===== src/rtl/cdb_broadcast_if.sv =====
// Bus bundle between the functional units, the reservation station and
// the CDB broadcaster.
//   branch_recover_i : flush all pending completions
//   complete_valid_i : per-FU completion strobe
//   complete_tag_i   : per-FU destination tag, slice i = [i*TAG_W +: TAG_W]
//   fu_ready_o       : per-FU ready (completion FIFO not full)
//   cdb_tag_o        : broadcast tags, lane-sliced
//   cdb_en_o         : per-lane broadcast valid
//   overflow_o       : sticky completion-FIFO overflow flag
// The master modport is the producer side (FUs / control); the slave
// modport is the broadcaster.
interface cdb_broadcast_if #(
    parameter int FU_NUM    = 5,
    parameter int TAG_W     = 6,
    parameter int CDB_WIDTH = 2
);
    logic                          branch_recover_i;
    logic [FU_NUM-1:0]             complete_valid_i;
    logic [FU_NUM*TAG_W-1:0]       complete_tag_i;
    logic [FU_NUM-1:0]             fu_ready_o;
    logic [CDB_WIDTH*TAG_W-1:0]    cdb_tag_o;
    logic [CDB_WIDTH-1:0]          cdb_en_o;
    logic                          overflow_o;

    modport master (
        output branch_recover_i, complete_valid_i, complete_tag_i,
        input  fu_ready_o, cdb_tag_o, cdb_en_o, overflow_o
    );

    modport slave (
        input  branch_recover_i, complete_valid_i, complete_tag_i,
        output fu_ready_o, cdb_tag_o, cdb_en_o, overflow_o
    );
endinterface


===== src/rtl/cdb_broadcast.sv =====
// Completion-side broadcaster. Each FU owns a small completion FIFO; a
// round-robin arbiter picks up to CDB_WIDTH non-empty FIFO heads per cycle
// and registers them onto the common data bus.
//   clk   : clock
//   reset : synchronous, active-high
//   bus   : cdb_broadcast_if slave (completions in, ready/CDB/overflow out)
// All outputs are registered. fu_ready_o is the registered "not full" view
// of each FIFO, so it has no combinational path from the inputs.
module cdb_broadcast #(
    parameter int FU_NUM    = 5,
    parameter int PREG_NUM  = 64,
    parameter int CDB_WIDTH = 2,
    parameter int QDEPTH    = 2
) (
    input logic           clk,
    input logic           reset,
    cdb_broadcast_if.slave bus
);
    localparam int TAG_W  = $clog2(PREG_NUM);
    localparam int CNT_W  = $clog2(QDEPTH) + 1;
    localparam int PTR_W  = (QDEPTH > 1) ? $clog2(QDEPTH) : 1;
    localparam int RR_W   = (FU_NUM > 1) ? $clog2(FU_NUM) : 1;
    localparam int LANE_W = (CDB_WIDTH > 1) ? $clog2(CDB_WIDTH) : 1;

    // FIFO storage and bookkeeping
    logic [TAG_W-1:0]           mem_r   [FU_NUM][QDEPTH];
    logic [PTR_W-1:0]           head_r  [FU_NUM];
    logic [PTR_W-1:0]           tail_r  [FU_NUM];
    logic [CNT_W-1:0]           count_r [FU_NUM];
    logic [CNT_W-1:0]           count_nxt_s [FU_NUM];
    logic [RR_W-1:0]            rr_ptr_r;
    logic [FU_NUM-1:0]          fu_ready_r;
    logic                       overflow_r;
    logic [CDB_WIDTH*TAG_W-1:0] cdb_tag_r;
    logic [CDB_WIDTH-1:0]       cdb_en_r;

    // Arbitration / push decode
    logic [FU_NUM-1:0]          push_s;
    logic                       overflow_hit_s;
    logic [FU_NUM-1:0]          grant_s;
    logic [TAG_W-1:0]           lane_tag_s [CDB_WIDTH];
    logic [CDB_WIDTH-1:0]       lane_en_s;
    logic [LANE_W-1:0]          lane_s;
    logic                       lanes_full_s;
    logic                       any_grant_s;
    logic [RR_W-1:0]            last_s;
    logic [RR_W:0]              sum_s;
    logic [RR_W-1:0]            idx_s;

    // Wrap-around increment; equals natural wrap for power-of-two depths.
    function automatic logic [PTR_W-1:0] ptr_inc(input logic [PTR_W-1:0] p);
        if (p == PTR_W'(QDEPTH - 1)) begin
            return PTR_W'(0);
        end else begin
            return p + PTR_W'(1);
        end
    endfunction

    assign bus.fu_ready_o = fu_ready_r;
    assign bus.cdb_tag_o  = cdb_tag_r;
    assign bus.cdb_en_o   = cdb_en_r;
    assign bus.overflow_o = overflow_r;

    // Push qualification: zero tags are acknowledged but never stored.
    always_comb begin
        push_s         = {FU_NUM{1'b0}};
        overflow_hit_s = 1'b0;
        for (int i = 0; i < FU_NUM; i++) begin
            push_s[i] = bus.complete_valid_i[i] && fu_ready_r[i] &&
                        (bus.complete_tag_i[i*TAG_W +: TAG_W] != TAG_W'(0));
            if (bus.complete_valid_i[i] && !fu_ready_r[i]) begin
                overflow_hit_s = 1'b1;
            end else begin
                overflow_hit_s = overflow_hit_s;
            end
        end
    end

    // Round-robin scan from rr_ptr over registered FIFO state; first grant
    // in scan order lands on lane 0.
    always_comb begin
        grant_s      = {FU_NUM{1'b0}};
        lane_en_s    = {CDB_WIDTH{1'b0}};
        lane_s       = LANE_W'(0);
        lanes_full_s = 1'b0;
        any_grant_s  = 1'b0;
        last_s       = rr_ptr_r;
        sum_s        = (RR_W+1)'(0);
        idx_s        = RR_W'(0);
        for (int l = 0; l < CDB_WIDTH; l++) begin
            lane_tag_s[l] = TAG_W'(0);
        end
        for (int k = 0; k < FU_NUM; k++) begin
            sum_s = {1'b0, rr_ptr_r} + (RR_W+1)'(k);
            idx_s = (sum_s >= (RR_W+1)'(FU_NUM)) ? RR_W'(sum_s - (RR_W+1)'(FU_NUM))
                                                 : RR_W'(sum_s);
            if ((count_r[idx_s] != CNT_W'(0)) && !lanes_full_s) begin
                grant_s[idx_s]     = 1'b1;
                lane_en_s[lane_s]  = 1'b1;
                lane_tag_s[lane_s] = mem_r[idx_s][head_r[idx_s]];
                last_s             = idx_s;
                any_grant_s        = 1'b1;
                if (lane_s == LANE_W'(CDB_WIDTH - 1)) begin
                    lanes_full_s = 1'b1;
                end else begin
                    lane_s = lane_s + LANE_W'(1);
                end
            end else begin
                lane_s = lane_s;
            end
        end
    end

    // Next occupancy per FIFO: simultaneous push and pop leave it unchanged.
    always_comb begin
        for (int i = 0; i < FU_NUM; i++) begin
            case ({push_s[i], grant_s[i]})
                2'b10:   count_nxt_s[i] = count_r[i] + CNT_W'(1);
                2'b01:   count_nxt_s[i] = count_r[i] - CNT_W'(1);
                default: count_nxt_s[i] = count_r[i];
            endcase
        end
    end

    // State update: reset, then branch recovery, then normal push/pop/broadcast.
    always_ff @(posedge clk) begin
        if (reset) begin
            for (int i = 0; i < FU_NUM; i++) begin
                head_r[i]  <= PTR_W'(0);
                tail_r[i]  <= PTR_W'(0);
                count_r[i] <= CNT_W'(0);
                for (int d = 0; d < QDEPTH; d++) begin
                    mem_r[i][d] <= TAG_W'(0);
                end
            end
            rr_ptr_r   <= RR_W'(0);
            fu_ready_r <= {FU_NUM{1'b1}};
            overflow_r <= 1'b0;
            cdb_tag_r  <= {(CDB_WIDTH*TAG_W){1'b0}};
            cdb_en_r   <= {CDB_WIDTH{1'b0}};
        end else if (bus.branch_recover_i) begin
            // Flush drops queued and in-flight completions; overflow is kept.
            for (int i = 0; i < FU_NUM; i++) begin
                head_r[i]  <= PTR_W'(0);
                tail_r[i]  <= PTR_W'(0);
                count_r[i] <= CNT_W'(0);
            end
            rr_ptr_r   <= RR_W'(0);
            fu_ready_r <= {FU_NUM{1'b1}};
            cdb_tag_r  <= {(CDB_WIDTH*TAG_W){1'b0}};
            cdb_en_r   <= {CDB_WIDTH{1'b0}};
        end else begin
            for (int i = 0; i < FU_NUM; i++) begin
                if (push_s[i]) begin
                    mem_r[i][tail_r[i]] <= bus.complete_tag_i[i*TAG_W +: TAG_W];
                    tail_r[i]           <= ptr_inc(tail_r[i]);
                end
                if (grant_s[i]) begin
                    head_r[i] <= ptr_inc(head_r[i]);
                end
                count_r[i]    <= count_nxt_s[i];
                fu_ready_r[i] <= (count_nxt_s[i] != CNT_W'(QDEPTH));
            end
            for (int l = 0; l < CDB_WIDTH; l++) begin
                cdb_tag_r[l*TAG_W +: TAG_W] <= lane_tag_s[l];
            end
            cdb_en_r   <= lane_en_s;
            overflow_r <= overflow_r | overflow_hit_s;
            if (any_grant_s) begin
                rr_ptr_r <= (last_s == RR_W'(FU_NUM - 1)) ? RR_W'(0) : last_s + RR_W'(1);
            end
        end
    end
endmodule


===== src/flat_wrapper.sv =====
// flat-port wrapper written by rule: the top's interface ports become plain ports
module cdb_broadcast_flat 
#(
    parameter int FU_NUM    = 5,
    parameter int PREG_NUM  = 64,
    parameter int CDB_WIDTH = 2,
    parameter int QDEPTH    = 2
)
  (clk, reset, bus_branch_recover_i, bus_complete_valid_i, bus_complete_tag_i, bus_fu_ready_o, bus_cdb_tag_o, bus_cdb_en_o, bus_overflow_o);
  cdb_broadcast_if #(.FU_NUM(FU_NUM), .TAG_W((6)), .CDB_WIDTH(CDB_WIDTH)) bus_i ();
  input logic clk;
  input logic reset;
  input wire logic [$bits(bus_i.branch_recover_i)-1:0] bus_branch_recover_i;
  input wire logic [$bits(bus_i.complete_valid_i)-1:0] bus_complete_valid_i;
  input wire logic [$bits(bus_i.complete_tag_i)-1:0] bus_complete_tag_i;
  output wire logic [$bits(bus_i.fu_ready_o)-1:0] bus_fu_ready_o;
  output wire logic [$bits(bus_i.cdb_tag_o)-1:0] bus_cdb_tag_o;
  output wire logic [$bits(bus_i.cdb_en_o)-1:0] bus_cdb_en_o;
  output wire logic [$bits(bus_i.overflow_o)-1:0] bus_overflow_o;
  assign bus_i.branch_recover_i = bus_branch_recover_i;
  assign bus_i.complete_valid_i = bus_complete_valid_i;
  assign bus_i.complete_tag_i = bus_complete_tag_i;
  assign bus_fu_ready_o = bus_i.fu_ready_o;
  assign bus_cdb_tag_o = bus_i.cdb_tag_o;
  assign bus_cdb_en_o = bus_i.cdb_en_o;
  assign bus_overflow_o = bus_i.overflow_o;
  cdb_broadcast #(.FU_NUM(FU_NUM), .PREG_NUM(PREG_NUM), .CDB_WIDTH(CDB_WIDTH), .QDEPTH(QDEPTH)) u_core (.clk(clk), .reset(reset), .bus(bus_i));
endmodule

===== config.mk =====
export PLATFORM = ihp-sg13g2
export DESIGN_NAME = cdb_broadcast_flat
export DESIGN_NICKNAME = d
export VERILOG_FILES = /design/src/rtl/cdb_broadcast_if.sv /design/src/rtl/cdb_broadcast.sv /design/src/flat_wrapper.sv
export SDC_FILE = /design/constraint.sdc
export NUM_CORES = 1
export LEC_CHECK = 0
export ABC_CLOCK_PERIOD_IN_PS = 4700
export BUFFER_PORTS_ARGS = -buffer_cell sg13g2_buf_4
export CAP_MARGIN = 10
export CORE_MARGIN = 30
export CORE_UTILIZATION = 51
export DETAILED_ROUTE_END_ITERATION = 7
export PLACE_DENSITY_LB_ADDON = 0.15
export SYNTH_ARGS = -nofsm -noshare
export SYNTH_HDL_FRONTEND = slang
export SYNTH_SLANG_ARGS = --single-unit

===== constraint.sdc =====
create_clock -name clk -period 4.7 [get_ports clk]
set_input_delay 0.705 -clock clk [delete_from_list [all_inputs] [get_ports clk]]
set_output_delay 0.705 -clock clk [all_outputs]
set_load 0.01 [all_outputs]

==> flow_summary.ini, run 1 <==
[final_layout]
final_cell_mix = sg13g2_nand2_1 (110), sg13g2_o21ai_1 (110), sg13g2_dfrbpq_1 (103), sg13g2_tiehi (103), sg13g2_mux2_1 (100)
instances_no_fill = 1245
design_area_mm2 = 0.0174
fillers = 1667
syn2layout_area_growth_pct = 13.8
layout.nets = 1276
seq_area_mm2 = 0.00505
n_antenna_cell = 0
multi_input_comb_area_mm2 = 0.00924
layout-drive-gt1-share_pct = 6.91

[route]
post_drt_wl_per_cell_um = 30.1
route.detailed.vias_per_inst = 6.76
starting_drc_count_in_detailed_routing = 679
routed-wl-metal3_um = 17700
dr_total_vias = 8411
wl_um = 37500
metal4WireLength_um = 2680
detail_route.wirelength.metal2_um = 17100
drc_errors = 0
ant_nets = 0
drtPass1Iterations = 5

[critical_path]
critPathMostFrequentCell = sg13g2_buf_1
r2r_cells = 13
worst-endpoint-arrival_ns = 3.55
worst_path_largest_cell_delay_ns = 0.52
timing_worst_setup_path_type = reg2reg
crit_fanout = 8
crit_path_cell_trace = buf_1 > buf_1 > nand2b_1 > buf_1 > nand4_1 > a21oi_1 > o21ai_1 > a221oi_1 > nor2_2 > a221oi_1 > xnor2_1 > nand4_1 > and2_1
data_required_time_at_the_worst_endpoint_ns = 4.89
worst_path_max_delay_cell = sg13g2_a221oi_1
critPathCaptureType = register
worst_setup_path_start_kind = register

[floorplanning]
total_die_area_mm2 = 0.0544
starting_density_of_the_core_pct = 52.1
core-area_mm2 = 0.0294
num_tap_cells = 0
die_width_um = 233
die_h_um = 233
boundaryPins = 58
rows = 45

[clock_tree]
postCtsHoldBufs = 0
max_clock_buf_depth = 2
root_buffer_cell = sg13g2_buf_8
tritoncts_sink_count = 103
ctsResizeCount = 0
cts_setup_buffers = 0
cts_tree = done
clk_latency_ns = 0.31
cts_inserted_buffers = 17
cts.reportedPaths.clkPinSlew_ns = 0.03
htree_levels = 4

[power_and_ir_drop]
netSwitchingFraction_pct = 35.3
cellPowerDensity_mw_per_mm2 = 222
sw_power_mw = 1.36
clock_power_share_pct = 20.5
ir_worst_vdd_v = 0.00714
intPower_mw = 2.50
pwr-share-seq_pct = 34.9
total_leakage_power_nw = 821
comb_power_share_pct = 44.5
post-layout-total-power_mw = 3.86

[sta]
timing.final.setup_violations = 0
fin_skew_ns = 0.0149
final_min_period_over_clock_period_pct = 71.6
number_of_hold_violations_in_the_final_report = 0
maxSlewViolCount = 0
setup_ws_ns = 1.34
fin_tns_setup_ns = 0
max_clock_freq_mhz = 297
slew-limit-headroom_pct = 77.1
fin_crit_ns = 3.36
grt_setup_unrepaired = no
worstMarginPinSlew_ns = 0.575
fanout_violations = 1

[global_route]
wire_length_of_the_first_global_routing_pass_um = 56400
grt_max_degree = 17
antenna_found_initial = 0
grt_pass1_vias = 7972
grt.total_usage_pct = 9.02
grt_remaining_overflow = 0

[placement]
placement_cell_area_mm2 = 0.0166
gp_congestion = 0.537
place.detailed.hpwl_um = 30600
post-place-ws_ns = 1.48
port_buffers = 57
total_placed_cells_including_tap_cells = 1219

[yosys]
synth_top_flop_cell = sg13g2_dfrbpq_1
syn-cell-area_mm2 = 0.0153
netlist_instances = 1082
syn_area_per_cell_um2 = 14.2
synthDistinctLibCells = 38
synth_sequential_area_ratio_pct = 33.0
yosys_warnings = 10
postSynthRegisterBits = 103

[run_status]
violations = fanout limit
status = complete, but fails checks

[hold_path]
hold_path_class = reg2reg
hold_path_depth = 2

[run]
max_cap_violations = 0
==> worst paths after layout <==
kind                                                 end                   from  slack (ns)
worst min register to register     u_core.bus.overflow_o  u_core.bus.overflow_o        0.31
worst min-delay path               u_core.bus.overflow_o  u_core.bus.overflow_o        0.31
worst max register to register  u_core.bus.fu_ready_o[2]     u_core.rr_ptr_r[0]        1.34
worst max-delay path            u_core.bus.fu_ready_o[2]     u_core.rr_ptr_r[0]        1.34
==> state kept, by name, summed over array words and instances (netlist names) <==
signal                 cells
u_core.head_r              5
u_core.bus.cdb_tag_o      12
u_core.bus.fu_ready_o      5
u_core.count_r            10
u_core.bus.overflow_o      1
u_core.mem_r              60
u_core.tail_r              5
u_core.rr_ptr_r            3
u_core.bus.cdb_en_o        2
==> per-stage QoR <==
step	hold slack, ns	util (%)
2_1_floorplan	0.283	-
4_1_cts	0.313	59.3
3_3_place_gp	0.298	56.5
5_1_grt	0.339	59.3
3_5_place_dp	0.306	56.5
6_report	0.307	59.3
==> routing by layer <==
layer / GRT usage [%] / up-vias / part of all wire [%]
Metal5: 0 / - / 0.24
Metal3: 15.2 / 426 / 47
Metal1: - / 4130 / -
Metal4: 0.408 / 9 / 7.1
Metal2: 21.1 / 3846 / 45
==> synth_stat cells, types with 2 or more instances <==
cell type        instances  area, um^2
sg13g2_nor2b_1          50         454
sg13g2_or3_1             3        38.1
sg13g2_inv_1            27         147
sg13g2_nand3_1          29         263
sg13g2_a21oi_2           2        29.0
sg13g2_and3_1            6        76.2
sg13g2_xor2_1            3        43.5
sg13g2_and4_1            5        72.6
sg13g2_a22oi_1          39         423
sg13g2_nand2b_1         40         363
sg13g2_mux4_1           13         495
sg13g2_nor4_1           12         131
sg13g2_nand2_1         110         798
sg13g2_nor2_1           90         653
sg13g2_buf_1            83         602
sg13g2_a21o_1           16         203
sg13g2_a21oi_1          69         626
sg13g2_inv_2             2        14.5
sg13g2_nor3_1           21         191
sg13g2_mux2_1          100        1810
sg13g2_buf_4             8         116
sg13g2_and2_1           21         191
sg13g2_a221oi_1         41         595
sg13g2_xnor2_1          22         319
sg13g2_nand4_1          10         109
sg13g2_dfrbpq_1        103        5050
sg13g2_o21ai_1         110         998
sg13g2_buf_2            13         118
sg13g2_or2_1            19         172
sg13g2_nor2_2            4        43.5
sg13g2_nand3b_1          4        50.8
==> cell type report <==
type | instances | share of cell area (%)
timing repair buffer | 140 | 8.21
clock inverter | 9 | 0.281
clock buffer | 17 | 4.30
sequential | 103 | 29.0
multi-input combinational | 844 | 53.0
tie | 103 | 4.29
inverter | 29 | 0.927
==> power by group through the flow <==
stage | Combinational [mW] | Clock (mW) | Sequential [mW]
5_1_grt | 1.86 | 0.834 | 1.36
3_3_place_gp | 1.66 | 0 | 1.36
2_1_floorplan | 1.35 | 0 | 1.33
3_5_place_dp | 1.68 | 0 | 1.36
6_report | 1.72 | 0.792 | 1.35
4_1_cts | 1.68 | 0.804 | 1.35
==> cells by family (layout without fill, tap and decap cells) <==
group                     count (synthesis)  in the layout  synth area share [%]
and+or+nand+nor                         428            428                  24.0
AOI/OAI and AO/OA                       277            277                  18.8
buffers and inverters                   134            195                  6.67
muxes                                   114            114                  15.2
DFF                                     103            103                  33.0
xor gates and xnor gates                 25             25                  2.37
other                                     1            103                0.0474
==> critical path: cells and delay by family (launching register included) <==
family                 cells  cell delay (ns)
AO/OA/AOI/OAI              4             1.55
XOR/XNOR                   1             0.22
buffers and inverters      3             0.56
flip-flops                 1             0.18
AND/OR/NAND/NOR            5             0.75
No activity file was read; power rests on OpenSTA's default activity.
==> inputs of run 2 (changes only) <==
ABC_CLOCK_PERIOD_IN_PS = 2830   (was 4700)
clock period = 2.83 ns   (was 4.7 ns; I/O delays follow)
==> flow_summary.ini, run 2 (same netlist as run 1, synthesis figures left out) <==
[critical_path]
worst_path_largest_cell_delay_ns = 0.26
worst_path_max_delay_cell = sg13g2_a22oi_1
crit_fanout = 7
r2r_cells = 14
critPathCaptureType = register
worst_setup_path_start_kind = register
r2r_setup_slack_ns = 0.25
critical_path.top_delay_family = compound AO/OA/AOI/OAI gates
timing_worst_setup_path_type = reg2reg
data_required_time_at_the_worst_endpoint_ns = 2.97
critical_path_buf_inv_count = 3
rr_startpoint = u_core.rr_ptr_r[0]
worst-endpoint-arrival_ns = 2.72
crit_path_cell_trace = nor2b_1 > buf_1 > xnor2_1 > nand2b_1 > a21oi_2 > o21ai_1 > buf_1 > a22oi_1 > buf_1 > a221oi_1 > o21ai_1 > nand3_1 > xnor2_1 > o21ai_1
worstReg2RegEnd = u_core.rr_ptr_r[2]

[sta]
grt_setup_unrepaired = no
fin_tns_setup_ns = 0
worstMarginPinSlew_ns = 0.540
final_min_period_over_clock_period_pct = 91.3
fin_crit_ns = 2.58
maxSlewViolCount = 0
fanout_violations = 1
timing.final.setup_violations = 0
number_of_hold_violations_in_the_final_report = 0
fin_skew_ns = 0.0190
max_clock_freq_mhz = 387
slew-limit-headroom_pct = 78.5

[clock_tree]
root_buffer_cell = sg13g2_buf_8
clk_latency_ns = 0.31
max_clock_buf_depth = 2
cts.reportedPaths.clkPinSlew_ns = 0.03
cts_inserted_buffers = 17
tritoncts_sink_count = 103
ctsResizeCount = 0
cts_tree = done
htree_levels = 4

[route]
detail_route.wirelength.metal2_um = 17100
post_drt_wl_per_cell_um = 29.5
route.detailed.vias_per_inst = 6.65
wl_um = 37300
ant_nets = 0
drtPass1Iterations = 4
starting_drc_count_in_detailed_routing = 562
dr_total_vias = 8421
metal4WireLength_um = 2420
routed-wl-metal3_um = 17800
drc_errors = 0

[floorplanning]
core-area_mm2 = 0.0294
rows = 45
num_tap_cells = 0
total_die_area_mm2 = 0.0544
die_width_um = 233
boundaryPins = 58
die_h_um = 233
starting_density_of_the_core_pct = 52.1

[global_route]
wire_length_of_the_first_global_routing_pass_um = 57400
grt_pass1_vias = 8290
grt_max_degree = 17
grt_remaining_overflow = 0
grt.total_usage_pct = 9.15
antenna_found_initial = 0

[placement]
place.detailed.hpwl_um = 30400
gp_congestion = 0.526
total_placed_cells_including_tap_cells = 1234
port_buffers = 57

[final_layout]
multi_input_comb_area_mm2 = 0.00924
n_antenna_cell = 0
seq_area_mm2 = 0.00505
layout-drive-gt1-share_pct = 7.11
layout.nets = 1297
fillers = 1649
syn2layout_area_growth_pct = 14.8
utilization_pct = 59.8
regMostFlops = u_core.mem_r
final_cell_mix = sg13g2_nand2_1 (110), sg13g2_o21ai_1 (110), sg13g2_dfrbpq_1 (103), sg13g2_tiehi (103)
largest_register_ffs = 60
instances_no_fill = 1266

[hold_path]
hold_path_depth = 3
hold_path_startpoint = bus_complete_tag_i[10]
min_to = u_core.mem_r[1][10]
hold_path_class = in2reg

[power_and_ir_drop]
comb_power_share_pct = 45.3
netSwitchingFraction_pct = 35.4
intPower_mw = 4.20
pwr-share-seq_pct = 34.4
ir_worst_vdd_v = 0.00576
clock_power_share_pct = 20.3
sw_power_mw = 2.31
total_leakage_power_nw = 817
cellPowerDensity_mw_per_mm2 = 370

[run]
max_cap_violations = 0

[run_status]
violations = fanout limit
status = complete, but fails checks
==> run 2: cell types whose count changed in the layout (fill, tap and decap cells not counted), sizes merged <==
| cell | previous run | this run |
|---|---|---|
| buf | 157 | 178 |
==> run 2: routing by layer <==
layer | part of all wire, % | GRT usage [%]
Metal5 | 0.032 | 0
Metal4 | 6.5 | 0.184
Metal3 | 48 | 15.5
Metal2 | 46 | 21.6
==> run 2: worst max path at each step <==
stage / start / end / slack (ns) / cells past startpoint
after CTS: u_core.rr_ptr_r[0] / u_core.bus.fu_ready_o[1] / 0.23 / 12
final: u_core.rr_ptr_r[0] / u_core.rr_ptr_r[2] / 0.25 / 14
after floorplan: u_core.rr_ptr_r[0] / u_core.bus.cdb_tag_o[0] / 0.64 / 14
after global placement: u_core.rr_ptr_r[0] / u_core.bus.fu_ready_o[1] / 0.27 / 12
after detailed placement: u_core.rr_ptr_r[0] / u_core.bus.fu_ready_o[1] / 0.23 / 12
after global routing: u_core.rr_ptr_r[1] / u_core.head_r[4] / 0.05 / 13
==> run 2: what timing repair did <==
item                                   CTS  global route
hold buffers                             0             0
setup buffers                            0             6
endpoints found under the hold margin    0             0
setup endpoints to repair                0             3
==> run 2: worst register-to-register path, stage by stage, from the launching register on <==
cell,delay [ns]
sg13g2_dfrbpq_1,0.24
sg13g2_nor2b_1,0.25
sg13g2_buf_1,0.15
sg13g2_xnor2_1,0.08
sg13g2_nand2b_1,0.14
sg13g2_a21oi_2,0.21
sg13g2_o21ai_1,0.10
sg13g2_buf_1,0.13
sg13g2_a22oi_1,0.26
sg13g2_buf_1,0.16
sg13g2_a221oi_1,0.05
sg13g2_o21ai_1,0.16
sg13g2_nand3_1,0.17
sg13g2_xnor2_1,0.14
sg13g2_o21ai_1,0.17
==> run 2: metrics by stage <==
stage	setup slack (ns)	total power [mW]	area (um^2)	hold WS [ns]
6_report	0.247	6.51	17600	0.277
5_1_grt	0.0523	6.84	17600	0.212
4_1_cts	0.228	6.42	17500	0.261
3_5_place_dp	0.226	5.08	16700	0.300
3_3_place_gp	0.266	5.07	16700	0.296
2_1_floorplan	0.638	4.44	16100	0.283
==> run 2: layout make-up <==
class	instances	area share, %
clock inverters	9	0.279
tie cells	103	4.25
flip-flops and latches	103	28.7
clock buffers	17	4.26
multi-input cells	844	52.5
inverters	29	0.919
repair buffers	161	9.04
==> run 2: power by group through the flow <==
stage,clock (mW),sequential (mW),combinational (mW)
5_1_grt,1.40,2.25,3.18
2_1_floorplan,0,2.20,2.24
4_1_cts,1.34,2.24,2.84
3_5_place_dp,0,2.26,2.82
6_report,1.32,2.24,2.95
3_3_place_gp,0,2.25,2.81
==> inputs of run 3 (changes only) <==
PLACE_DENSITY = 0.72   (was default)
PLACE_DENSITY_LB_ADDON = default   (was 0.15)
==> flow_summary.ini, run 3 (same netlist as run 1, synthesis figures left out) <==
[final_layout]
largest_register_ffs = 60
layout_commonest_cell = sg13g2_o21ai_1
regMostFlops = u_core.mem_r
layout-drive-gt1-share_pct = 7.11
final_cell_mix = sg13g2_o21ai_1 (110), sg13g2_nand2_1 (109), sg13g2_dfrbpq_1 (103), sg13g2_tiehi (103)
instances_no_fill = 1265
design_area_mm2 = 0.0176
n_antenna_cell = 0
layout.nets = 1296
syn2layout_area_growth_pct = 14.8

[global_route]
antenna_found_initial = 0
grt_max_degree = 17
grt_pass1_vias = 8225
grt.total_usage_pct = 8.93
grt_remaining_overflow = 0
wire_length_of_the_first_global_routing_pass_um = 56100

[power_and_ir_drop]
cellPowerDensity_mw_per_mm2 = 369
sw_power_mw = 2.29
total_leakage_power_nw = 816
intPower_mw = 4.20
post-layout-total-power_mw = 6.49
ir_worst_vdd_v = 0.00725
clock_power_share_pct = 20.1
netSwitchingFraction_pct = 35.2
comb_power_share_pct = 45.3
pwr-share-seq_pct = 34.6

[critical_path]
rr_startpoint = u_core.rr_ptr_r[2]
critical_path.top_delay_family = simple AND/OR/NAND/NOR gates
worst_path_largest_cell_delay_ns = 0.24
crit_fanout = 7
worst_setup_path_start_kind = register
crit_path_cell_trace = buf_1 > nand2b_1 > nand2_1 > nand4_1 > a21oi_1 > buf_1 > nor3_2 > a221oi_1 > nor2_2 > a221oi_1 > buf_1 > xnor2_1 > nand4_1 > and2_1
timing_worst_setup_path_type = reg2reg
critPathCaptureType = register
critPathMostFrequentCell = sg13g2_buf_1
worst_path_max_delay_cell = sg13g2_dfrbpq_1
critical_path_buf_inv_count = 3
worstReg2RegEnd = u_core.bus.fu_ready_o[2]
worst-endpoint-arrival_ns = 2.81
r2r_setup_slack_ns = 0.20
data_required_time_at_the_worst_endpoint_ns = 3.02
r2r_cells = 14

[sta]
worstMarginPinSlew_ns = 0.532
maxSlewViolCount = 0
timing.final.setup_violations = 0
final_min_period_over_clock_period_pct = 92.8
fanout_violations = 1
fin_tns_setup_ns = 0
number_of_hold_violations_in_the_final_report = 0
slew-limit-headroom_pct = 78.8
hold_slack_ns = 0.285
fin_crit_ns = 2.63
grt_setup_unrepaired = no
fin_skew_ns = 0.0101
max_clock_freq_mhz = 381

[floorplanning]
starting_density_of_the_core_pct = 52.1
rows = 45
die_h_um = 233
total_die_area_mm2 = 0.0544
core-area_mm2 = 0.0294
die_width_um = 233
boundaryPins = 58
num_tap_cells = 0

[hold_path]
hold_path_startpoint = bus_complete_tag_i[7]
min_to = u_core.mem_r[1][7]
hold_path_class = in2reg
hold_path_depth = 3

[clock_tree]
cts_tree = done
htree_levels = 4
cts_inserted_buffers = 17
root_buffer_cell = sg13g2_buf_8
cts.reportedPaths.clkPinSlew_ns = 0.03
clk_latency_ns = 0.30
tritoncts_sink_count = 103
max_clock_buf_depth = 2

[run_status]
status = complete, but fails checks
violations = fanout limit

[placement]
port_buffers = 57
total_placed_cells_including_tap_cells = 1233
place.detailed.hpwl_um = 30200
gp_congestion = 0.545
placement_cell_area_mm2 = 0.0167

[route]
route.detailed.vias_per_inst = 6.64
post_drt_wl_per_cell_um = 29.1
dr_total_vias = 8399
ant_nets = 0
starting_drc_count_in_detailed_routing = 603
drc_errors = 0
routed-wl-metal3_um = 17400
metal4WireLength_um = 2080
detail_route.wirelength.metal2_um = 17200
top_layer = Metal5
wl_um = 36800
drtPass1Iterations = 5

[run]
max_cap_violations = 0
run 3: cell types whose count changed in the layout (fill, tap and decap cells not counted), sizes merged:
| cell | before | now |
|---|---|---|
| buf | 178 | 177 |
run 3: power groups by stage:
stage | clock network [mW] | registers (mW) | logic, mW
finish | 1.30 | 2.25 | 2.94
detailed placement | 0 | 2.26 | 2.82
floorplan | 0 | 2.20 | 2.24
global placement | 0 | 2.26 | 2.80
global route | 1.38 | 2.26 | 3.16
CTS | 1.33 | 2.24 | 2.84
run 3: timing repair:
action	4_1_cts	5_1_grt
hold buffers	0	0
gates resized for setup	0	1
setup buffers	0	6
endpoints found under the setup margin	0	5
run 3: layout make-up:
| cell class | count | area (um^2) |
|---|---|---|
| fill | 1644 | 11800 |
| sequential | 103 | 5050 |
| timing repair buffer | 160 | 1580 |
| clock inverter | 9 | 49.0 |
| clock buffer | 17 | 749 |
| multi-input combinational | 844 | 9240 |
| inverter | 29 | 161 |
| tie | 103 | 748 |
run 3: worst register-to-register path, stage delays in order, from the launching register on:
cell and delay [ns]:
sg13g2_dfrbpq_1 0.24, sg13g2_buf_1 0.15, sg13g2_nand2b_1 0.21, sg13g2_nand2_1 0.10
sg13g2_nand4_1 0.16, sg13g2_a21oi_1 0.16, sg13g2_buf_1 0.20, sg13g2_nor3_2 0.12
sg13g2_a221oi_1 0.19, sg13g2_nor2_2 0.12, sg13g2_a221oi_1 0.22, sg13g2_buf_1 0.22
sg13g2_xnor2_1 0.18, sg13g2_nand4_1 0.14, sg13g2_and2_1 0.09
run 3: metrics by stage:
stage / util, % / worst slack (ns)
2_1_floorplan: - / 0.638
3_3_place_gp: 56.9 / 0.364
3_5_place_dp: 56.9 / 0.224
4_1_cts: 59.6 / 0.214
5_1_grt: 59.8 / 0.0288
6_report: 59.8 / 0.203
run 3: per-layer routing:
metal | global-route usage, % | vias up
Metal1 | - | 4170
Metal2 | 21.2 | 3869
Metal3 | 15.1 | 349
Metal4 | 0 | 11
Metal5 | 0 | -
run 3: how the worst max path moves through the flow:
| stage | cells after the start | endpoint | slack (ns) | startpoint |
|---|---|---|---|---|
| after floorplan | 14 | u_core.bus.cdb_tag_o[0] | 0.64 | u_core.rr_ptr_r[0] |
| after global placement | 13 | u_core.bus.fu_ready_o[2] | 0.36 | u_core.rr_ptr_r[2] |
| after detailed placement | 13 | u_core.bus.fu_ready_o[2] | 0.22 | u_core.rr_ptr_r[2] |
| after CTS | 13 | u_core.bus.fu_ready_o[2] | 0.21 | u_core.rr_ptr_r[2] |
| after global routing | 13 | u_core.count_r[1][1] | 0.03 | u_core.rr_ptr_r[2] |
| final | 14 | u_core.bus.fu_ready_o[2] | 0.20 | u_core.rr_ptr_r[2] |
